The PDK used here is ASAP7 with modified .lib files: the timing, capacitance and power values were changed, while the .lef, .gds and wire RC files are unchanged. All results below are for the modified .lib, and differ from what the original PDK gives.

## config.mk

```make
export PLATFORM = asap7
export DESIGN_NAME = mem_cmd_engine
export DESIGN_NICKNAME = d
export VERILOG_FILES = /design/src/rtl/mem_cmd_pkg.sv /design/src/rtl/mem_cmd_engine_mem_array.sv /design/src/rtl/mem_cmd_engine.sv
export SDC_FILE = /design/constraint.sdc
export NUM_CORES = 2
export LEC_CHECK = 0
export BUFFER_PORTS_ARGS = -buffer_cell BUFx4_ASAP7_75t_R
export CAP_MARGIN = 10
export CORE_UTILIZATION = 38
export CORNER = TC
export CTS_CLUSTER_DIAMETER = 5
export DETAILED_ROUTE_END_ITERATION = 8
export GPL_TIMING_DRIVEN = 0
export PLACE_DENSITY_LB_ADDON = 0.15
export SLEW_MARGIN = 10
export SYNTH_ARGS = -nofsm -noshare
export SYNTH_HDL_FRONTEND = slang
export SYNTH_SLANG_ARGS = --single-unit
export TC_NLDM_LIB_FILES = /design/modified/asap7sc7p5t_AO_RVT_TT_nldm_211120.lib /design/modified/asap7sc7p5t_INVBUF_RVT_TT_nldm_220122.lib /design/modified/asap7sc7p5t_OA_RVT_TT_nldm_211120.lib /design/modified/asap7sc7p5t_SIMPLE_RVT_TT_nldm_211120.lib /design/modified/asap7sc7p5t_SEQ_RVT_TT_nldm_220123.lib
```

## constraint.sdc

```tcl
# times in ps, capacitances in fF
create_clock -name clk -period 369 [get_ports clk]
set_input_delay 18.45 -clock clk [delete_from_list [all_inputs] [get_ports clk]]
set_output_delay 18.45 -clock clk [all_outputs]
set_load 2 [all_outputs]
```

## src/rtl/mem_cmd_pkg.sv

```systemverilog
// Shared types for the clocked memory command engine: opcodes, FSM states
// and the default-width command record used by drivers of the engine.
package mem_cmd_pkg;

  typedef enum logic [1:0] {
    OP_READ  = 2'd0,
    OP_WRITE = 2'd1,
    OP_FILL  = 2'd2,
    OP_RSVD  = 2'd3
  } op_e;

  typedef enum logic [2:0] {
    IDLE,
    WR,
    RD,
    FILL,
    RESP
  } state_e;

  localparam int CMD_ADDR_W = 8;
  localparam int CMD_DATA_W = 8;
  localparam int CMD_LEN_W  = 4;

  typedef struct packed {
    op_e                   op;
    logic [CMD_ADDR_W-1:0] addr;
    logic [CMD_DATA_W-1:0] wdata;
    logic [CMD_LEN_W-1:0]  len;
  } mem_cmd_t;

endpackage

```

## src/rtl/mem_cmd_engine_mem_array.sv

```systemverilog
// Single-port word array with synchronous write; the read path adds
// READ_LAT-1 register stages so the engine's own rdata flop completes the latency.
module mem_cmd_engine_mem_array #(
  parameter int ADDR_W   = 8,
  parameter int DATA_W   = 8,
  parameter int DEPTH    = 256,
  parameter int READ_LAT = 2
) (
  input  logic              clk,
  input  logic              we,
  input  logic [ADDR_W-1:0] addr,
  input  logic [DATA_W-1:0] wdata,
  output logic [DATA_W-1:0] rdata
);

  localparam int STAGES = READ_LAT - 1;

  logic [DATA_W-1:0] mem_q [DEPTH];
  logic [DATA_W-1:0] rd_word;

  // NOTE: storage has no reset; contents must survive rst_n and a reset
  // network on every word would buy nothing.
  always_ff @(posedge clk) begin
    if (we) begin
      mem_q[addr] <= wdata;
    end
  end

  assign rd_word = mem_q[addr];

  generate
    if (STAGES == 0) begin : g_direct
      assign rdata = rd_word;
    end else begin : g_pipe
      logic [DATA_W-1:0] pipe_q [STAGES];

      always_ff @(posedge clk) begin
        pipe_q[0] <= rd_word;
        for (int i = 1; i < STAGES; i++) begin
          pipe_q[i] <= pipe_q[i-1];
        end
      end

      assign rdata = pipe_q[STAGES-1];
    end
  endgenerate

endmodule

```

## src/rtl/mem_cmd_engine.sv

```systemverilog
// Registered command front end for a single-port memory: read with fixed
// latency, single write, constant block fill, range error and done pulse.
module mem_cmd_engine
  import mem_cmd_pkg::*;
#(
  parameter int ADDR_W   = 8,
  parameter int DATA_W   = 8,
  parameter int DEPTH    = 256,
  parameter int READ_LAT = 2,
  parameter int LEN_W    = 4
) (
  input  logic              clk,
  input  logic              rst_n,
  input  logic              start,
  input  logic [1:0]        op,
  input  logic [ADDR_W-1:0] addr,
  input  logic [DATA_W-1:0] wdata,
  input  logic [LEN_W-1:0]  len,
  output logic              ready,
  output logic              done,
  output logic              err,
  output logic [DATA_W-1:0] rdata
);

  localparam int LAT_W = $clog2(READ_LAT + 1);

  typedef struct packed {
    op_e               op;
    logic [ADDR_W-1:0] addr;
    logic [DATA_W-1:0] wdata;
    logic [LEN_W-1:0]  len;
  } cmd_t;

  state_e            state_q, state_d;
  cmd_t              cmd_q, cmd_d;
  logic [LAT_W-1:0]  lat_q, lat_d;
  logic [DATA_W-1:0] rdata_q, rdata_d;
  logic              done_q, done_d;
  logic              err_q, err_d;
  logic              mem_we;
  logic [DATA_W-1:0] arr_rdata;

  function automatic logic addr_in_range(input logic [ADDR_W-1:0] a);
    return {1'b0, a} < (ADDR_W + 1)'(DEPTH);
  endfunction

  function automatic logic [ADDR_W-1:0] next_addr(input logic [ADDR_W-1:0] a);
    return (a == ADDR_W'(DEPTH - 1)) ? '0 : a + 1'b1;
  endfunction

  // During FILL, cmd_q.addr is the running write pointer and cmd_q.len the
  // words still to go; the RESP error check only sees unmodified fields.
  always_comb begin
    // NOTE: every variable gets its hold value first so no path can infer a latch.
    state_d = state_q;
    cmd_d   = cmd_q;
    lat_d   = lat_q;
    rdata_d = rdata_q;
    done_d  = 1'b0;
    err_d   = 1'b0;
    mem_we  = 1'b0;

    unique case (state_q)
      IDLE: begin
        if (start) begin
          cmd_d = '{op: op_e'(op), addr: addr, wdata: wdata, len: len};
          lat_d = LAT_W'(READ_LAT - 1);
          if (op_e'(op) == OP_RSVD || !addr_in_range(addr)) begin
            state_d = RESP;
          end else begin
            unique case (op_e'(op))
              OP_READ:  state_d = RD;
              OP_WRITE: state_d = WR;
              default:  state_d = FILL;
            endcase
          end
        end
      end
      WR: begin
        mem_we  = 1'b1;
        done_d  = 1'b1;
        state_d = IDLE;
      end
      RD: begin
        if (lat_q == '0) begin
          rdata_d = arr_rdata;
          state_d = RESP;
        end else begin
          lat_d = lat_q - 1'b1;
        end
      end
      FILL: begin
        mem_we = 1'b1;
        if (cmd_q.len == '0) begin
          done_d  = 1'b1;
          state_d = IDLE;
        end else begin
          cmd_d.len  = cmd_q.len - 1'b1;
          cmd_d.addr = next_addr(cmd_q.addr);
        end
      end
      RESP: begin
        done_d  = 1'b1;
        err_d   = (cmd_q.op == OP_RSVD) || !addr_in_range(cmd_q.addr);
        state_d = IDLE;
      end
      default: state_d = IDLE;
    endcase
  end

  // NOTE: state uses non-blocking assignments so every flop samples the
  // pre-edge value of every other flop.
  always_ff @(posedge clk or negedge rst_n) begin
    if (!rst_n) begin
      state_q <= IDLE;
      cmd_q   <= '0;
      lat_q   <= '0;
      rdata_q <= '0;
      done_q  <= 1'b0;
      err_q   <= 1'b0;
    end else begin
      state_q <= state_d;
      cmd_q   <= cmd_d;
      lat_q   <= lat_d;
      rdata_q <= rdata_d;
      done_q  <= done_d;
      err_q   <= err_d;
    end
  end

  mem_cmd_engine_mem_array #(
    .ADDR_W   (ADDR_W),
    .DATA_W   (DATA_W),
    .DEPTH    (DEPTH),
    .READ_LAT (READ_LAT)
  ) u_mem_array (
    .clk   (clk),
    .we    (mem_we),
    .addr  (cmd_q.addr),
    .wdata (cmd_q.wdata),
    .rdata (arr_rdata)
  );

  assign ready = (state_q == IDLE);
  assign done  = done_q;
  assign err   = err_q;
  assign rdata = rdata_q;

endmodule

```

## asap7_excerpts/config.mk

```make
# From asap7/config.mk (excerpt)
# A value set with ?= is a default, which the design's own settings replace.
export DONT_USE_CELLS          = *x1p*_ASAP7* *xp*_ASAP7*
export DONT_USE_CELLS          += SDF* ICG*
export IO_PLACER_H             ?= M4
export IO_PLACER_V             ?= M5
export MIN_ROUTING_LAYER       ?= M2
export MIN_CLK_ROUTING_LAYER   ?= M4
export MAX_ROUTING_LAYER       ?= M7
```

## asap7_excerpts/tech.lef

```lef
# From asap7/lef/asap7_tech_1x_201209.lef (excerpt)
LAYER M1
  TYPE ROUTING ;
  DIRECTION VERTICAL ;
  PITCH 0.036 ;
  WIDTH 0.018 ;
END M1
LAYER M2
  TYPE ROUTING ;
  DIRECTION HORIZONTAL ;
  WIDTH 0.018 ;
  PITCH 0.045 0.036 ;
END M2
LAYER M3
  TYPE ROUTING ;
  DIRECTION VERTICAL ;
  PITCH 0.036 ;
  WIDTH 0.018 ;
END M3
LAYER M4
  TYPE ROUTING ;
  DIRECTION HORIZONTAL ;
  PITCH 0.048 ;
  WIDTH 0.024 ;
END M4
LAYER M5
  TYPE ROUTING ;
  DIRECTION VERTICAL ;
  PITCH 0.048 ;
  WIDTH 0.024 ;
END M5
LAYER M6
  TYPE ROUTING ;
  DIRECTION HORIZONTAL ;
  PITCH 0.064 ;
  WIDTH 0.032 ;
END M6
LAYER M7
  TYPE ROUTING ;
  DIRECTION VERTICAL ;
  PITCH 0.064 ;
  WIDTH 0.032 ;
  TYPE ROUTING ;
  DIRECTION VERTICAL ;
END M7
# From asap7/lef/asap7sc7p5t_28_R_1x_220121a.lef (excerpt)
SITE asap7sc7p5t
  CLASS CORE ;
  SIZE 0.054 BY 0.270 ;
END asap7sc7p5t
```

## asap7_excerpts/setRC.tcl

```tcl
# From asap7/setRC.tcl (excerpt)
# Resistance in kohm and capacitance in fF, per um of wire. Final timing uses extracted values instead.
set_layer_rc -layer M2 -resistance 4.62311E-02 -capacitance 1.84542E-01
set_layer_rc -layer M3 -resistance 3.63251E-02 -capacitance 1.53955E-01
set_layer_rc -layer M4 -resistance 2.03083E-02 -capacitance 1.89434E-01
set_layer_rc -layer M5 -resistance 1.93005E-02 -capacitance 1.71593E-01
set_layer_rc -layer M6 -resistance 1.18619E-02 -capacitance 1.76146E-01
set_layer_rc -layer M7 -resistance 1.25311E-02 -capacitance 1.47030E-01
set_wire_rc -signal -resistance 3.23151E-02 -capacitance 1.73323E-01
set_wire_rc -clock -resistance 5.13971E-02 -capacitance 1.44549E-01
```

## asap7_excerpts/modified/cells.lib

```liberty
/* modified .lib (not the original values) */
/* Excerpt of the modified library that the flow read. It holds, for a selection of cell families,
   the type with the most total area after synthesis. It also covers part of the worst setup path
   after layout. Delay tables are given for some arcs of that path, cut to the rows and columns near
   its slews and loads. Where several tables fit an arc's edges, the slowest sets its delay; tables
   that set no delay on this path are left out. Further tables are examples, with their first few
   index points only. Units and nominal conditions, the same in each file, are given once. Other
   cells, attributes and tables are omitted. */
/* /design/modified/asap7sc7p5t_AO_RVT_TT_nldm_211120.lib (modified) */
library (asap7sc7p5t_AO_RVT_TT_nldm_211120) {
  delay_model : table_lookup;
  capacitive_load_unit (1,ff);
  leakage_power_unit : "1pW";
  time_unit : "1ps";
  voltage_unit : "1V";
  input_threshold_pct_fall : 50;
  input_threshold_pct_rise : 50;
  nom_voltage : 0.7;
  output_threshold_pct_fall : 50;
  output_threshold_pct_rise : 50;
  slew_lower_threshold_pct_fall : 10;
  slew_lower_threshold_pct_rise : 10;
  slew_upper_threshold_pct_fall : 90;
  slew_upper_threshold_pct_rise : 90;
  lu_table_template (delay_template_7x7_x1) {
    variable_1 : input_net_transition;
    variable_2 : total_output_net_capacitance;
  }
  power_lut_template (power_template_7x7_x1) {
    variable_1 : input_transition_time;
    variable_2 : total_output_net_capacitance;
  }
  cell (AO21x1_ASAP7_75t_R) {
    area : 0.08748;
    pin (Y) {
      direction : output;
      function : "(A1 * A2) + (B)";
      max_capacitance : 46.08;
      timing () {
        related_pin : "A2";
        timing_sense : positive_unate;
        timing_type : combinational;
        cell_fall (delay_template_7x7_x1) {
          index_1 ("10, 20, 40");
          index_2 ("2.88, 5.76");
          values ( \
            "38.7151, 51.8429", \
            "42.9323, 56.0827", \
            "50.0702, 63.259" \
          );
        }
      }
    }
    pin (A1) {
      direction : input;
      capacitance : 0.656109;
      rise_capacitance : 0.656109;
      fall_capacitance : 0.646025;
    }
    pin (A2) {
      direction : input;
      capacitance : 0.672624;
      rise_capacitance : 0.672624;
      fall_capacitance : 0.67214;
    }
    pin (B) {
      direction : input;
      capacitance : 0.67347;
      rise_capacitance : 0.666122;
      fall_capacitance : 0.67347;
    }
  }
  cell (AOI21x1_ASAP7_75t_R) {
    area : 0.11664;
    leakage_power () {
      value : 95.2193;
    }
    pin (Y) {
      direction : output;
      function : "(!A1 * !B) + (!A2 * !B)";
      max_capacitance : 23.04;
      internal_power () {
        related_pin : "B";
        when : "(!A1 * !A2)";
        rise_power (power_template_7x7_x1) {
          index_1 ("5, 10");
          index_2 ("0.36, 0.72");
          values ( \
            "0.213072, 0.216387", \
            "0.208246, 0.21237" \
          );
        }
      }
    }
    pin (A1) {
      direction : input;
      capacitance : 1.31277;
      rise_capacitance : 1.29662;
      fall_capacitance : 1.31277;
    }
    pin (A2) {
      direction : input;
      capacitance : 1.13668;
      rise_capacitance : 1.13668;
      fall_capacitance : 1.13571;
    }
    pin (B) {
      direction : input;
      capacitance : 1.33856;
      rise_capacitance : 1.33856;
      fall_capacitance : 1.33623;
    }
  }
}
/* /design/modified/asap7sc7p5t_INVBUF_RVT_TT_nldm_220122.lib (modified) */
library (asap7sc7p5t_INVBUF_RVT_TT_nldm_211120) {
  lu_table_template (delay_template_7x7_x1) {
    variable_1 : input_net_transition;
    variable_2 : total_output_net_capacitance;
  }
  cell (BUFx2_ASAP7_75t_R) {
    area : 0.0729;
    leakage_power () {
      value : 65.4845;
    }
    pin (Y) {
      direction : output;
      function : "A";
      max_capacitance : 92.16;
    }
    pin (A) {
      direction : input;
      capacitance : 0.470166;
      rise_capacitance : 0.470166;
      fall_capacitance : 0.470122;
    }
  }
  cell (BUFx6f_ASAP7_75t_R) {
    area : 0.1458;
    pin (Y) {
      direction : output;
      function : "A";
      max_capacitance : 184.32;
      timing () {
        related_pin : "A";
        timing_sense : positive_unate;
        timing_type : combinational;
        cell_fall (delay_template_7x7_x1) {
          index_1 ("10, 20, 40");
          index_2 ("11.52, 23.04, 46.08");
          values ( \
            "24.4147, 31.3379, 44.547", \
            "28.0641, 34.9708, 48.1605", \
            "34.506, 41.4693, 54.6417" \
          );
        }
      }
    }
    pin (A) {
      direction : input;
      capacitance : 1.05853;
      rise_capacitance : 1.05749;
      fall_capacitance : 1.05853;
    }
  }
  cell (INVx1_ASAP7_75t_R) {
    area : 0.04374;
    leakage_power () {
      value : 28.1373;
    }
    pin (Y) {
      direction : output;
      function : "!A";
      max_capacitance : 46.08;
      timing () {
        related_pin : "A";
        timing_sense : negative_unate;
        timing_type : combinational;
        cell_rise (delay_template_7x7_x1) {
          index_1 ("5, 10, 20");
          index_2 ("0.72, 1.44");
          values ( \
            "6.97622, 9.93966", \
            "8.78635, 11.7321", \
            "11.7091, 15.4213" \
          );
        }
      }
    }
    pin (A) {
      direction : input;
      capacitance : 0.60133;
      rise_capacitance : 0.60133;
      fall_capacitance : 0.601058;
    }
  }
}
/* /design/modified/asap7sc7p5t_OA_RVT_TT_nldm_211120.lib (modified) */
library (asap7sc7p5t_OA_RVT_TT_nldm_211120) {
  lu_table_template (delay_template_7x7_x1) {
    variable_1 : input_net_transition;
    variable_2 : total_output_net_capacitance;
  }
  cell (OA211x2_ASAP7_75t_R) {
    area : 0.11664;
    leakage_power () {
      value : 122.003;
    }
    pin (Y) {
      direction : output;
      function : "(A1 * B * C) + (A2 * B * C)";
      max_capacitance : 92.16;
    }
    pin (A1) {
      direction : input;
      capacitance : 0.571068;
      rise_capacitance : 0.565254;
      fall_capacitance : 0.571068;
    }
    pin (A2) {
      direction : input;
      capacitance : 0.604782;
      rise_capacitance : 0.604482;
      fall_capacitance : 0.604782;
    }
    pin (B) {
      direction : input;
      capacitance : 0.46076;
      rise_capacitance : 0.46076;
      fall_capacitance : 0.453432;
    }
    pin (C) {
      direction : input;
      capacitance : 0.473211;
      rise_capacitance : 0.473211;
      fall_capacitance : 0.463152;
    }
  }
  cell (OA22x2_ASAP7_75t_R) {
    area : 0.1458;
    pin (Y) {
      direction : output;
      function : "(A1 * B1) + (A1 * B2) + (A2 * B1) + (A2 * B2)";
      max_capacitance : 92.16;
      timing () {
        related_pin : "A2";
        timing_sense : positive_unate;
        timing_type : combinational;
        when : "(!A1 * B1 * !B2)";
        cell_fall (delay_template_7x7_x1) {
          index_1 ("5, 10");
          index_2 ("2.88, 5.76");
          values ( \
            "34.8762, 42.1805", \
            "36.5053, 43.8111" \
          );
        }
      }
    }
    pin (A1) {
      direction : input;
      capacitance : 0.640265;
      rise_capacitance : 0.632475;
      fall_capacitance : 0.640265;
    }
    pin (A2) {
      direction : input;
      capacitance : 0.68546;
      rise_capacitance : 0.68546;
      fall_capacitance : 0.684774;
    }
    pin (B1) {
      direction : input;
      capacitance : 0.585178;
      rise_capacitance : 0.585084;
      fall_capacitance : 0.585178;
    }
    pin (B2) {
      direction : input;
      capacitance : 0.648951;
      rise_capacitance : 0.648951;
      fall_capacitance : 0.640997;
    }
  }
}
/* /design/modified/asap7sc7p5t_SIMPLE_RVT_TT_nldm_211120.lib (modified) */
library (asap7sc7p5t_SIMPLE_RVT_TT_nldm_211120) {
  lu_table_template (delay_template_7x7_x1) {
    variable_1 : input_net_transition;
    variable_2 : total_output_net_capacitance;
  }
  power_lut_template (power_template_7x7_x1) {
    variable_1 : input_transition_time;
    variable_2 : total_output_net_capacitance;
  }
  cell (AND3x1_ASAP7_75t_R) {
    area : 0.08748;
    leakage_power () {
      value : 74.5624;
    }
    pin (Y) {
      direction : output;
      function : "(A * B * C)";
      max_capacitance : 46.08;
      internal_power () {
        related_pin : "C";
        rise_power (power_template_7x7_x1) {
          index_1 ("5, 10");
          index_2 ("0.72, 1.44, 2.88");
          values ( \
            "0.0759583, 0.0792718, 0.0828331", \
            "0.0734605, 0.0766221, 0.0802048" \
          );
        }
      }
    }
    pin (A) {
      direction : input;
      capacitance : 0.477702;
      rise_capacitance : 0.477173;
      fall_capacitance : 0.477702;
    }
    pin (B) {
      direction : input;
      capacitance : 0.447942;
      rise_capacitance : 0.447942;
      fall_capacitance : 0.438292;
    }
    pin (C) {
      direction : input;
      capacitance : 0.447355;
      rise_capacitance : 0.447355;
      fall_capacitance : 0.436814;
    }
  }
  cell (AND4x1_ASAP7_75t_R) {
    area : 0.10206;
    pin (Y) {
      direction : output;
      function : "(A * B * C * D)";
      max_capacitance : 46.08;
      timing () {
        related_pin : "C";
        timing_sense : positive_unate;
        timing_type : combinational;
        cell_fall (delay_template_7x7_x1) {
          index_1 ("40, 80");
          index_2 ("0.72, 1.44");
          values ( \
            "23.4932, 25.9843", \
            "30.215, 32.8325" \
          );
        }
      }
    }
    pin (A) {
      direction : input;
      capacitance : 0.481642;
      rise_capacitance : 0.480705;
      fall_capacitance : 0.481642;
    }
    pin (B) {
      direction : input;
      capacitance : 0.447542;
      rise_capacitance : 0.447542;
      fall_capacitance : 0.438347;
    }
    pin (C) {
      direction : input;
      capacitance : 0.444936;
      rise_capacitance : 0.444936;
      fall_capacitance : 0.434233;
    }
    pin (D) {
      direction : input;
      capacitance : 0.459901;
      rise_capacitance : 0.459901;
      fall_capacitance : 0.44939;
    }
  }
  cell (NAND2x1_ASAP7_75t_R) {
    area : 0.08748;
    leakage_power () {
      value : 48.3548;
    }
    pin (Y) {
      direction : output;
      function : "(!A) + (!B)";
      max_capacitance : 46.08;
      timing () {
        related_pin : "A";
        timing_sense : negative_unate;
        timing_type : combinational;
        cell_rise (delay_template_7x7_x1) {
          index_1 ("5, 10, 20");
          index_2 ("0.72, 1.44, 2.88");
          values ( \
            "9.6507, 12.4074, 17.7842", \
            "11.246, 14.0932, 19.4521", \
            "14.6482, 17.4417, 22.8669" \
          );
        }
      }
    }
    pin (A) {
      direction : input;
      capacitance : 0.821852;
      rise_capacitance : 0.821852;
      fall_capacitance : 0.791796;
    }
    pin (B) {
      direction : input;
      capacitance : 0.821975;
      rise_capacitance : 0.82074;
      fall_capacitance : 0.821975;
    }
  }
  cell (NOR2x1_ASAP7_75t_R) {
    area : 0.08748;
    leakage_power () {
      value : 57.444;
    }
    pin (Y) {
      direction : output;
      function : "(!A * !B)";
      max_capacitance : 46.08;
      timing () {
        related_pin : "A";
        timing_sense : negative_unate;
        timing_type : combinational;
        cell_rise (delay_template_7x7_x1) {
          index_1 ("5, 10");
          index_2 ("0.72, 1.44, 2.88");
          values ( \
            "11.3003, 14.7164, 21.4461", \
            "13.1311, 16.5741, 23.3388" \
          );
        }
      }
    }
    pin (A) {
      direction : input;
      capacitance : 0.981333;
      rise_capacitance : 0.944468;
      fall_capacitance : 0.981333;
    }
    pin (B) {
      direction : input;
      capacitance : 0.996836;
      rise_capacitance : 0.996836;
      fall_capacitance : 0.994416;
    }
  }
  cell (OR2x2_ASAP7_75t_R) {
    area : 0.08748;
    leakage_power () {
      value : 88.6097;
    }
    pin (Y) {
      direction : output;
      function : "(A) + (B)";
      max_capacitance : 92.16;
      timing () {
        related_pin : "A";
        timing_sense : positive_unate;
        timing_type : combinational;
        cell_rise (delay_template_7x7_x1) {
          index_1 ("5, 10, 20");
          index_2 ("1.44, 2.88");
          values ( \
            "19.9984, 23.645", \
            "21.9053, 25.569", \
            "25.545, 29.1615" \
          );
        }
      }
    }
    pin (A) {
      direction : input;
      capacitance : 0.400306;
      rise_capacitance : 0.391412;
      fall_capacitance : 0.400306;
    }
    pin (B) {
      direction : input;
      capacitance : 0.411404;
      rise_capacitance : 0.411404;
      fall_capacitance : 0.410452;
    }
  }
  cell (TIEHIx1_ASAP7_75t_R) {
    area : 0.04374;
    leakage_power () {
      value : 0.552405;
    }
    pin (H) {
      direction : output;
      function : "1";
    }
  }
  cell (XOR2x2_ASAP7_75t_R) {
    area : 0.16038;
    leakage_power () {
      value : 148.363;
    }
    pin (Y) {
      direction : output;
      function : "(A * !B) + (!A * B)";
      max_capacitance : 92.16;
      timing () {
        related_pin : "A";
        timing_sense : positive_unate;
        timing_type : combinational;
        when : "!B";
        cell_rise (delay_template_7x7_x1) {
          index_1 ("5, 10");
          index_2 ("1.44, 2.88");
          values ( \
            "30.6844, 35.8884", \
            "32.2913, 37.4917" \
          );
        }
      }
    }
    pin (A) {
      direction : input;
      capacitance : 0.893212;
      rise_capacitance : 0.813973;
      fall_capacitance : 0.893212;
    }
    pin (B) {
      direction : input;
      capacitance : 0.94287;
      rise_capacitance : 0.94287;
      fall_capacitance : 0.935407;
    }
  }
}
/* /design/modified/asap7sc7p5t_SEQ_RVT_TT_nldm_220123.lib (modified) */
library (asap7sc7p5t_SEQ_RVT_TT_nldm_220123) {
  lu_table_template (delay_template_7x7) {
    variable_1 : input_net_transition;
    variable_2 : total_output_net_capacitance;
  }
  power_lut_template (passive_power_template_7x1) {
    variable_1 : input_transition_time;
  }
  cell (DFFASRHQNx1_ASAP7_75t_R) {
    area : 0.37908;
    pin (QN) {
      direction : output;
      function : "IQN";
      max_capacitance : 46.08;
      timing () {
        related_pin : "CLK";
        timing_sense : non_unate;
        timing_type : rising_edge;
        cell_fall (delay_template_7x7) {
          index_1 ("10, 20, 40");
          index_2 ("0.72, 1.44");
          values ( \
            "75.6389, 83.8011", \
            "80.3393, 88.5037", \
            "88.2605, 96.4347" \
          );
        }
      }
    }
    pin (CLK) {
      direction : input;
      capacitance : 0.379577;
      rise_capacitance : 0.379577;
      fall_capacitance : 0.378099;
    }
    pin (D) {
      direction : input;
      capacitance : 0.460577;
      rise_capacitance : 0.460577;
      fall_capacitance : 0.458179;
    }
    pin (RESETN) {
      direction : input;
      capacitance : 0.606628;
      rise_capacitance : 0.606628;
      fall_capacitance : 0.604606;
    }
    pin (SETN) {
      direction : input;
      capacitance : 0.885149;
      rise_capacitance : 0.883337;
      fall_capacitance : 0.885149;
    }
    ff (IQN,IQNN) {
      clear : "!SETN";
      clocked_on : "CLK";
      next_state : "!D";
      preset : "!RESETN";
    }
  }
  cell (DFFHQNx1_ASAP7_75t_R) {
    area : 0.2916;
    leakage_power () {
      value : 176.897;
    }
    pin (QN) {
      direction : output;
      function : "IQN";
      max_capacitance : 46.08;
    }
    pin (CLK) {
      direction : input;
      capacitance : 0.389284;
      rise_capacitance : 0.389063;
      fall_capacitance : 0.389284;
      internal_power () {
        when : "(!D * !QN)";
        fall_power (passive_power_template_7x1) {
          index_1 ("5, 10");
          values ( \
            "0.636959, 0.63315" \
          );
        }
      }
    }
    pin (D) {
      direction : input;
      capacitance : 0.458234;
      rise_capacitance : 0.458234;
      fall_capacitance : 0.455679;
    }
    ff (IQN,IQNN) {
      clocked_on : "CLK";
      next_state : "!D";
    }
  }
}
```

# results with the modified .lib
# Word-level counts from Yosys, hierarchy flattened
# Memory sizes are Yosys's and may differ from the RTL's. A register that Yosys moved wholly into a read port is not among the register bits.
# Cells that the tools add are included.
[totals]
input_bits = 25
out_inout_bits = 11
word_cells = 61
regBits = 29
mem_bits_rw = 2056
n_memories = 2
[mem_list]
columns = ["name", "depth", "width", "rd", "rd_clocked_by_memory_dff", "wr", "line", "rtl"]
rows = [
  ["u_mem_array.mem_q", 256, 8, 1, 0, 1, "mem_cmd_engine_mem_array.sv:18", "logic [DATA_W-1:0] mem_q [DEPTH];"],
  ["u_mem_array.g_pipe.pipe_q", 1, 8, 1, 1, 1, "mem_cmd_engine_mem_array.sv:35", "logic [DATA_W-1:0] pipe_q [STAGES];"],
]
[op_classes]
n_reduce_logical = 14
n_addsub = 3
eq_ne = 13
n_mux = 21
[op_table]
columns = ["op", "n"]
rows = [
  ["20-bit two-way mux", 1],
  ["8-bit two-way mux", 2],
  ["8-bit one-hot mux with 2 select lines", 1],
  ["3-bit two-way mux", 4],
  ["2-bit inequality test, second input constant", 5],
  ["3-bit one-hot mux with 3 select lines", 1],
  ["3-bit AND reduction", 3],
  ["8-bit by 1-bit adder with 8-bit output, second input constant", 1],
  ["8-bit equality test, second input constant", 1],
  ["2-bit one-hot mux with 2 select lines", 2],
  ["4-bit one-hot mux with 2 select lines", 1],
  ["3-bit by 2-bit equality test with 1-bit output, second input constant", 2],
  ["1-bit two-way mux", 5],
  ["2-bit equality test, second input constant", 2],
  ["2-bit zero test", 2],
  ["4-bit zero test", 1],
  ["2-bit two-way mux", 2],
  ["4-bit two-way mux", 1],
  ["2-bit AND reduction", 2],
  ["2-bit nonzero test", 2],
  ["2-bit OR reduction", 2],
  ["4-bit by 1-bit subtractor with 4-bit output, second input constant", 1],
  ["3-bit by 1-bit equality test with 1-bit output, second input constant", 1],
  ["3-bit equality test, second input constant", 1],
  ["5 further kinds", 5],
]

# Longest topological paths before layout
[logic_depth]
word_depth = 5
depth_mapped = 13
depth_no_buf = 7

# By module
# From an unflattened synthesis, not the netlist that was laid out.
[hier_totals]
cells_unflattened = 11197
area_unflattened_um2 = 1407.437
[by_module_without_submodules]
columns = ["mod", "instances", "area_each_um2", "cells_each", "seq_area_each_um2"]
rows = [
  ["mem_cmd_engine_mem_array", 1, 1377.620, 10985, 599.530],
  ["mem_cmd_engine", 1, 29.816, 212, 14.026],
]

# Least setup slack after synthesis
# No wires, ideal clock.
[synth_timing]
path_type = "register -> register"
startpoint = "reg cmd_q[12] in the netlist's numbering"
endpoint = "mem u_mem_array.mem_q[89][0]"
synth_period_minus_slack_ps = 407.5
setup_slack_ps = -38.5
t_arrival_ps = 380.0
n_path_buf = 7
setup_time_ps = 27.5
required_time_ps = 341.5
stages_incl_launch_ff = 13
cell_sequence = "DFFASRHQNx1 BUFx6f BUFx6f BUFx3 BUFx3 BUFx3 INVx1 AND3x1 AND2x2 BUFx2 BUFx3 NAND2x1 AOI21x1"
[synth_rtl]
columns = ["element", "line", "rtl"]
rows = [
  ["from (decl)", "mem_cmd_engine.sv:35", "cmd_t cmd_q, cmd_d;"],
  ["from (signal assigned)", "mem_cmd_engine.sv:123", "cmd_q <= cmd_d;"],
  ["to (decl)", "mem_cmd_engine_mem_array.sv:18", ""],
]
# No word-level cell before the write port.

# Worst setup path in the final report
[layout_timing]
startpoint = "reg cmd_q[13] in the netlist's numbering"
endpoint = "mem u_mem_array.g_pipe.pipe_q[0][7]"
[layout_via]
elab_chain_len = 1
[layout_rtl]
columns = ["element", "line", "rtl"]
rows = [
  ["memory 256 x 8 bit", "--", ""],
  ["named net u_mem_array.rd_word[7]", "mem_cmd_engine_mem_array.sv:19", "logic [DATA_W-1:0] rd_word;"],
  ["to (decl)", "mem_cmd_engine_mem_array.sv:35", ""],
]
# The timed path passes the listed nets, and every way through them passes these cells.

# Use of the excerpt's cells after synthesis
[synth_cells_by_type]
columns = ["lib_cell", "n", "total_area_um2"]
rows = [
  ["DFFHQNx1", 2056, 599.530],
  ["AOI21x1", 2052, 239.345],
  ["AND3x1", 2065, 180.646],
  ["OA211x2", 1035, 120.722],
  ["NAND2x1", 1290, 112.849],
  ["BUFx2", 1038, 75.670],
  ["INVx1", 1050, 45.927],
  ["DFFASRHQNx1", 37, 14.026],
  ["AO21x1", 155, 13.559],
  ["AND4x1", 37, 3.776],
  ["NOR2x1", 32, 2.799],
  ["OR2x2", 16, 1.400],
  ["OA22x2", 8, 1.166],
  ["BUFx6f", 5, 0.729],
  ["XOR2x2", 1, 0.160],
  ["TIEHIx1", 1, 0.044],
  ["types not in the excerpt (17)", 420, 53.538],
  ["all cells", 11298, 1465.888],
]

# Slew, load and delay along the final worst setup path
# With extracted wires. A load is pins plus wire; the timer also models wire resistance, so a delay can differ from the table's value at that load.
[layout_launch]
path_type = "register -> register"
launch_clk_at_ps = 140.3
[layout_arcs]
columns = ["lib_cell", "pins", "edge_in_out", "input_wire_delay_ps", "input_slew_ps", "output_load_fF", "cell_delay_ps"]
rows = [
  ["DFFASRHQNx1", "CLK->QN", "rise->fall", 0.0, 11.0, 1.30, 82.6],
  ["BUFx6f", "A->Y", "fall->fall", 0.1, 36.7, 16.30, 30.8],
  ["BUFx3", "A->Y", "fall->fall", 11.5, 44.7, 17.80, 47.0],
  ["BUFx4f", "A->Y", "fall->fall", 8.4, 56.7, 20.36, 45.2],
  ["OA211x2", "C->Y", "fall->fall", 12.6, 59.6, 1.16, 68.8],
  ["OA33x2", "B2->Y", "fall->fall", 0.2, 18.4, 1.12, 47.6],
  ["AO21x1", "A2->Y", "fall->fall", 0.1, 19.7, 3.68, 45.9],
  ["AND4x1", "C->Y", "fall->fall", 1.3, 42.5, 0.84, 24.3],
  ["OA22x2", "A2->Y", "fall->fall", 0.1, 9.2, 5.03, 41.1],
  ["OA211x2", "C->Y", "fall->fall", 1.5, 32.4, 3.04, 62.7],
]
[layout_capture]
t_arrival_ps = 673.4
required_time_ps = 498.3
setup_slack_ps = -175.2

# results with the modified .lib
==> impl_metrics.sql <==
INSERT INTO impl_metrics (metric_group, metric, value, unit) VALUES
('synthesis', 'syn_area_per_cell', '0.130', 'µm²'),
('outcome', 'run_status', 'finished with violations', ''),
('synthesis', 'syn-cell-area', '1470', 'µm²'),
('timing', 'timing.final.hold_violations', '0', ''),
('finish', 'layout-drive-gt1-share', '30.1', '%'),
('worst_setup_path', 'worst_r2r_startpoint', 'cmd_q[13]$_DFFE_PN0P_', ''),
('placed_design', 'dpl_cell_area', '1510', 'µm²'),
('min_path', 'hold_path_class', 'in -> reg', ''),
('clocking', 'worst_skew_pair.late_latency', '144', 'ps'),
('drt', 'dr_total_vias', '125231', ''),
('floorplanning', 'placeableCoreArea', '3840', 'µm²'),
('min_path', 'holdPathStages', '8', ''),
('floorplanning', 'die-area', '4110', 'µm²'),
('floorplanning', 'placementRows', '229', ''),
('finish', 'mostFrequentLayoutCell', 'AND3x1_ASAP7_75t_R', ''),
('timing', 'final-max-slew-violation-count', '0', ''),
('drt', 'avgViaCountPerCell', '9.66', ''),
('grt', 'grt_pass1_wl', '82300', 'µm'),
('finish', 'most-common-layout-cells', '2063 x AND3x1_ASAP7_75t_R, 2056 x DFFHQNx1_ASAP7_75t_R, 2052 x AOI21x1_ASAP7_75t_R', ''),
('placed_design', 'post-dp-hpwl', '47500', 'µm'),
('worst_setup_path', 'cp_data_arrival_time', '673', 'ps'),
('worst_setup_path', 'worst_path_fanout_max', '10', ''),
('clocking', 'cts_tree', 'built', ''),
('placed_design', 'portBuffers', '34', ''),
('timing', 'rsz0062_at_grt', 'yes', ''),
('drt', 'route.antenna.remaining_nets', '0', ''),
('grt', 'overflow', '0', ''),
('drt', 'routedWlPerCell', '4.94', 'µm'),
('timing', 'worst_clock_skew', '22.4', 'ps'),
('grt', 'groute.usage.overall', '17.8', '%'),
('floorplanning', 'floorplan.io_pins', '36', ''),
('worst_setup_path', 'cp-start-kind', 'flop', ''),
('power', 'power_per_cell_area', '23700', 'nW/µm²'),
('timing', 'fmax', '1.84', 'GHz'),
('floorplanning', 'initial_utilization', '38.2', '%'),
('floorplanning', 'die_width', '64.1', 'µm'),
('clocking', 'clock-root-buffer', 'BUFx16f_ASAP7_75t_R', ''),
('timing', 'final_period_minus_worst_setup_slack', '544', 'ps'),
('synthesis', 'netlist_instances', '11298', ''),
('synthesis', 'synth_seq_cells', '2093', ''),
('clocking', 'cts_sinks', '2093', ''),
('synthesis', 'ys_types', '33', ''),
('drt', 'initial_drc_count', '3202', ''),
('grt', 'grt_start_max_net_pins', '38', ''),
('placed_design', 'place.detailed.instances', '12057', ''),
('worst_setup_path', 'ff2ff_path_depth', '9', ''),
('finish', 'layout.cell_area.non_filler', '1760', 'µm²'),
('worst_setup_path', 'critical_path.endpoint_type', 'flop', ''),
('finish', 'design.final.nets', '11986', ''),
('worst_setup_path', 'cp-endpoint', 'u_mem_array.g_pipe.pipe_q[0][7]$_DFF_P_', ''),
('worst_setup_path', 'crit_path_start', 'cmd_q[13]$_DFFE_PN0P_', ''),
('timing', 'final_cycle_share', '147', '%'),
('worst_setup_path', 'worstReg2RegEnd', 'u_mem_array.g_pipe.pipe_q[0][7]$_DFF_P_', ''),
('finish', 'n_antenna_cell', '0', ''),
('placed_design', 'gpl.final_weighted_congestion', '0.681', ''),
('drt', 'route.detailed.drc', '0', ''),
('power', 'cellLeakagePower', '1210', 'nW'),
('finish', 'layoutNonFillerInstCount', '12960', ''),
('worst_setup_path', 'timing.setup.critical_path_class', 'reg -> reg', ''),
('worst_setup_path', 'critical_path_required', '498', 'ps'),
('drt', 'routed_wl', '64000', 'µm'),
('grt', 'first_global_vias', '102501', ''),
('power', 'vdd_ir_drop_max', '8.97', 'mV'),
('worst_setup_path', 'r2r_setup_slack', '-175', 'ps'),
('timing', 'final_critical_path_setup_slack', '-175', 'ps'),
('placed_design', 'dpl_worst_slack', '-281', 'ps'),
('floorplanning', 'dieHeight', '64.1', 'µm'),
('timing', 'timing.max_slew.rel_slack', '34.0', '%'),
('clocking', 'tritoncts.num_buffers', '368', ''),
('clocking', 'path_clk_slew', '11', 'ps'),
('drt', 'first_pass_iters', '6', ''),
('clocking', 'htree_levels', '5', ''),
('synthesis', 'synth_warnings', '1', ''),
('timing', 'timing_worst_slew_pin_value', '211', 'ps'),
('clocking', 'clock_path_buffers', '4', ''),
('outcome', 'failing_checks', 'setup timing', ''),
('finish', 'area_delta_synth_final', '19.9', '%'),
('timing', 'number_of_setup_violations_in_the_final_report', '2069', ''),
('synthesis', 'synth.yosys.seq_area_share', '41.9', '%'),
('flow_run', 'timing.max_cap.violations', '0', '');
-- worst min path at each step --
stage,startpoint,endpoint,slack [ps]
2_1_floorplan,rst_n,cmd_q[0]$_DFFE_PN0P_,-11
3_3_place_gp,rst_n,rdata[6]$_DFFE_PN0P_,23
3_5_place_dp,rst_n,rdata[1]$_DFFE_PN0P_,23
4_1_cts,addr[2],cmd_q[14]$_DFFE_PN0P_,0.4
5_1_grt,addr[6],cmd_q[18]$_DFFE_PN0P_,19
6_report,addr[2],cmd_q[14]$_DFFE_PN0P_,25
-- state kept, by name, summed over array words and instances, names as in the netlist --
register	flops
u_mem_array.mem_q	2048
cmd_q	22
rdata	8
u_mem_array.g_pipe.pipe_q	8
state_q	3
lat_q	2
done	1
err	1
-- metal layers --
metal	up-vias	wire length (µm)	track usage, %
M1	40799	-	-
M2	70850	20000	35.6
M3	11287	29600	34.8
M4	2066	9690	9.13
M5	195	4130	7.35
M6	34	543	1.10
M7	-	84	0.161
-- cells in the mapped netlist, drive strengths merged --
master,count,area share (%)
AOI21,2052,16
AND2,12,0.072
DFFASRHQN,37,0.96
NAND2,1298,7.8
AND5,1,0.0080
AOI22,1,0.0099
AO32,7,0.056
OA211,1035,8.2
INV,1051,3.1
XOR2,1,0.011
AO221,1,0.0099
OR3,2,0.012
TIEHI,1,0.0030
DFFHQN,2056,41
AND4,37,0.26
BUF,1152,5.9
OR2,16,0.095
OAI21,2,0.016
NOR2,32,0.19
AO22,3,0.027
OA33,256,2.5
AND3,2065,12
OA21,17,0.12
AO21,155,0.92
OA22,8,0.080
-- metrics by stage --
stage / util, % / setup TNS, ps / total power [mW] / hold slack [ps]
floorplan: - / -34380 / 17.9 / -11.2
global placement: 39.3 / -425486 / 21.6 / 23.2
detailed placement: 39.3 / -436202 / 21.7 / 23.1
CTS: 45.5 / -234508 / 41.0 / 0.415
global route: 45.8 / -264680 / 41.9 / 19.0
finish: 45.8 / -262014 / 41.6 / 25.3
-- worst max-delay path: stages, from the launching register on --
cell and delay [ps]:
DFFASRHQNx1_ASAP7_75t_R 83, BUFx6f_ASAP7_75t_R 31, BUFx3_ASAP7_75t_R 47, BUFx4f_ASAP7_75t_R 45, OA211x2_ASAP7_75t_R 69, OA33x2_ASAP7_75t_R 48
AO21x1_ASAP7_75t_R 46, AND4x1_ASAP7_75t_R 24, OA22x2_ASAP7_75t_R 41, OA211x2_ASAP7_75t_R 63
-- cell families after synthesis --
family                 Yosys count  share of synthesized area [%]
other                            1                        0.00298
XOR/XNOR                         1                         0.0109
flip-flops                    2093                           41.9
buffers and inverters         2203                           9.04
AND/OR/NAND/NOR               3463                           20.7
AO/OA/AOI/OAI                 3537                           28.4
-- cell type report --
type | count | area [µm²]
Clock inverter | 171 | 18.8
Timing Repair Buffer | 262 | 23.5
Tap cell | 689 | 20.1
Fill cell | 18265 | 2080
Clock buffer | 509 | 186
Multi-Input combinational cell | 7001 | 732
Sequential cell | 2093 | 614
Tie cell | 37 | 1.62
Buffer | 1147 | 115
Inverter | 1051 | 46.1
-- where the power goes --
part	internal (mW)	total [mW]	leakage, nW	switching (mW)
logic	5.57	13.3	718	7.71
clock network	15.4	19.0	154	3.68
registers	8.77	9.29	341	0.515
-- repair_timing --
item	4_1_cts	5_1_grt
endpoints found under the hold margin	62	0
cloned	6	4
hold buffers	151	0
pin swaps	84	57
setup buffers	26	41
setup endpoints to repair	2068	2071
gates resized for setup	572	163
(Power assumes the default switching activity.)
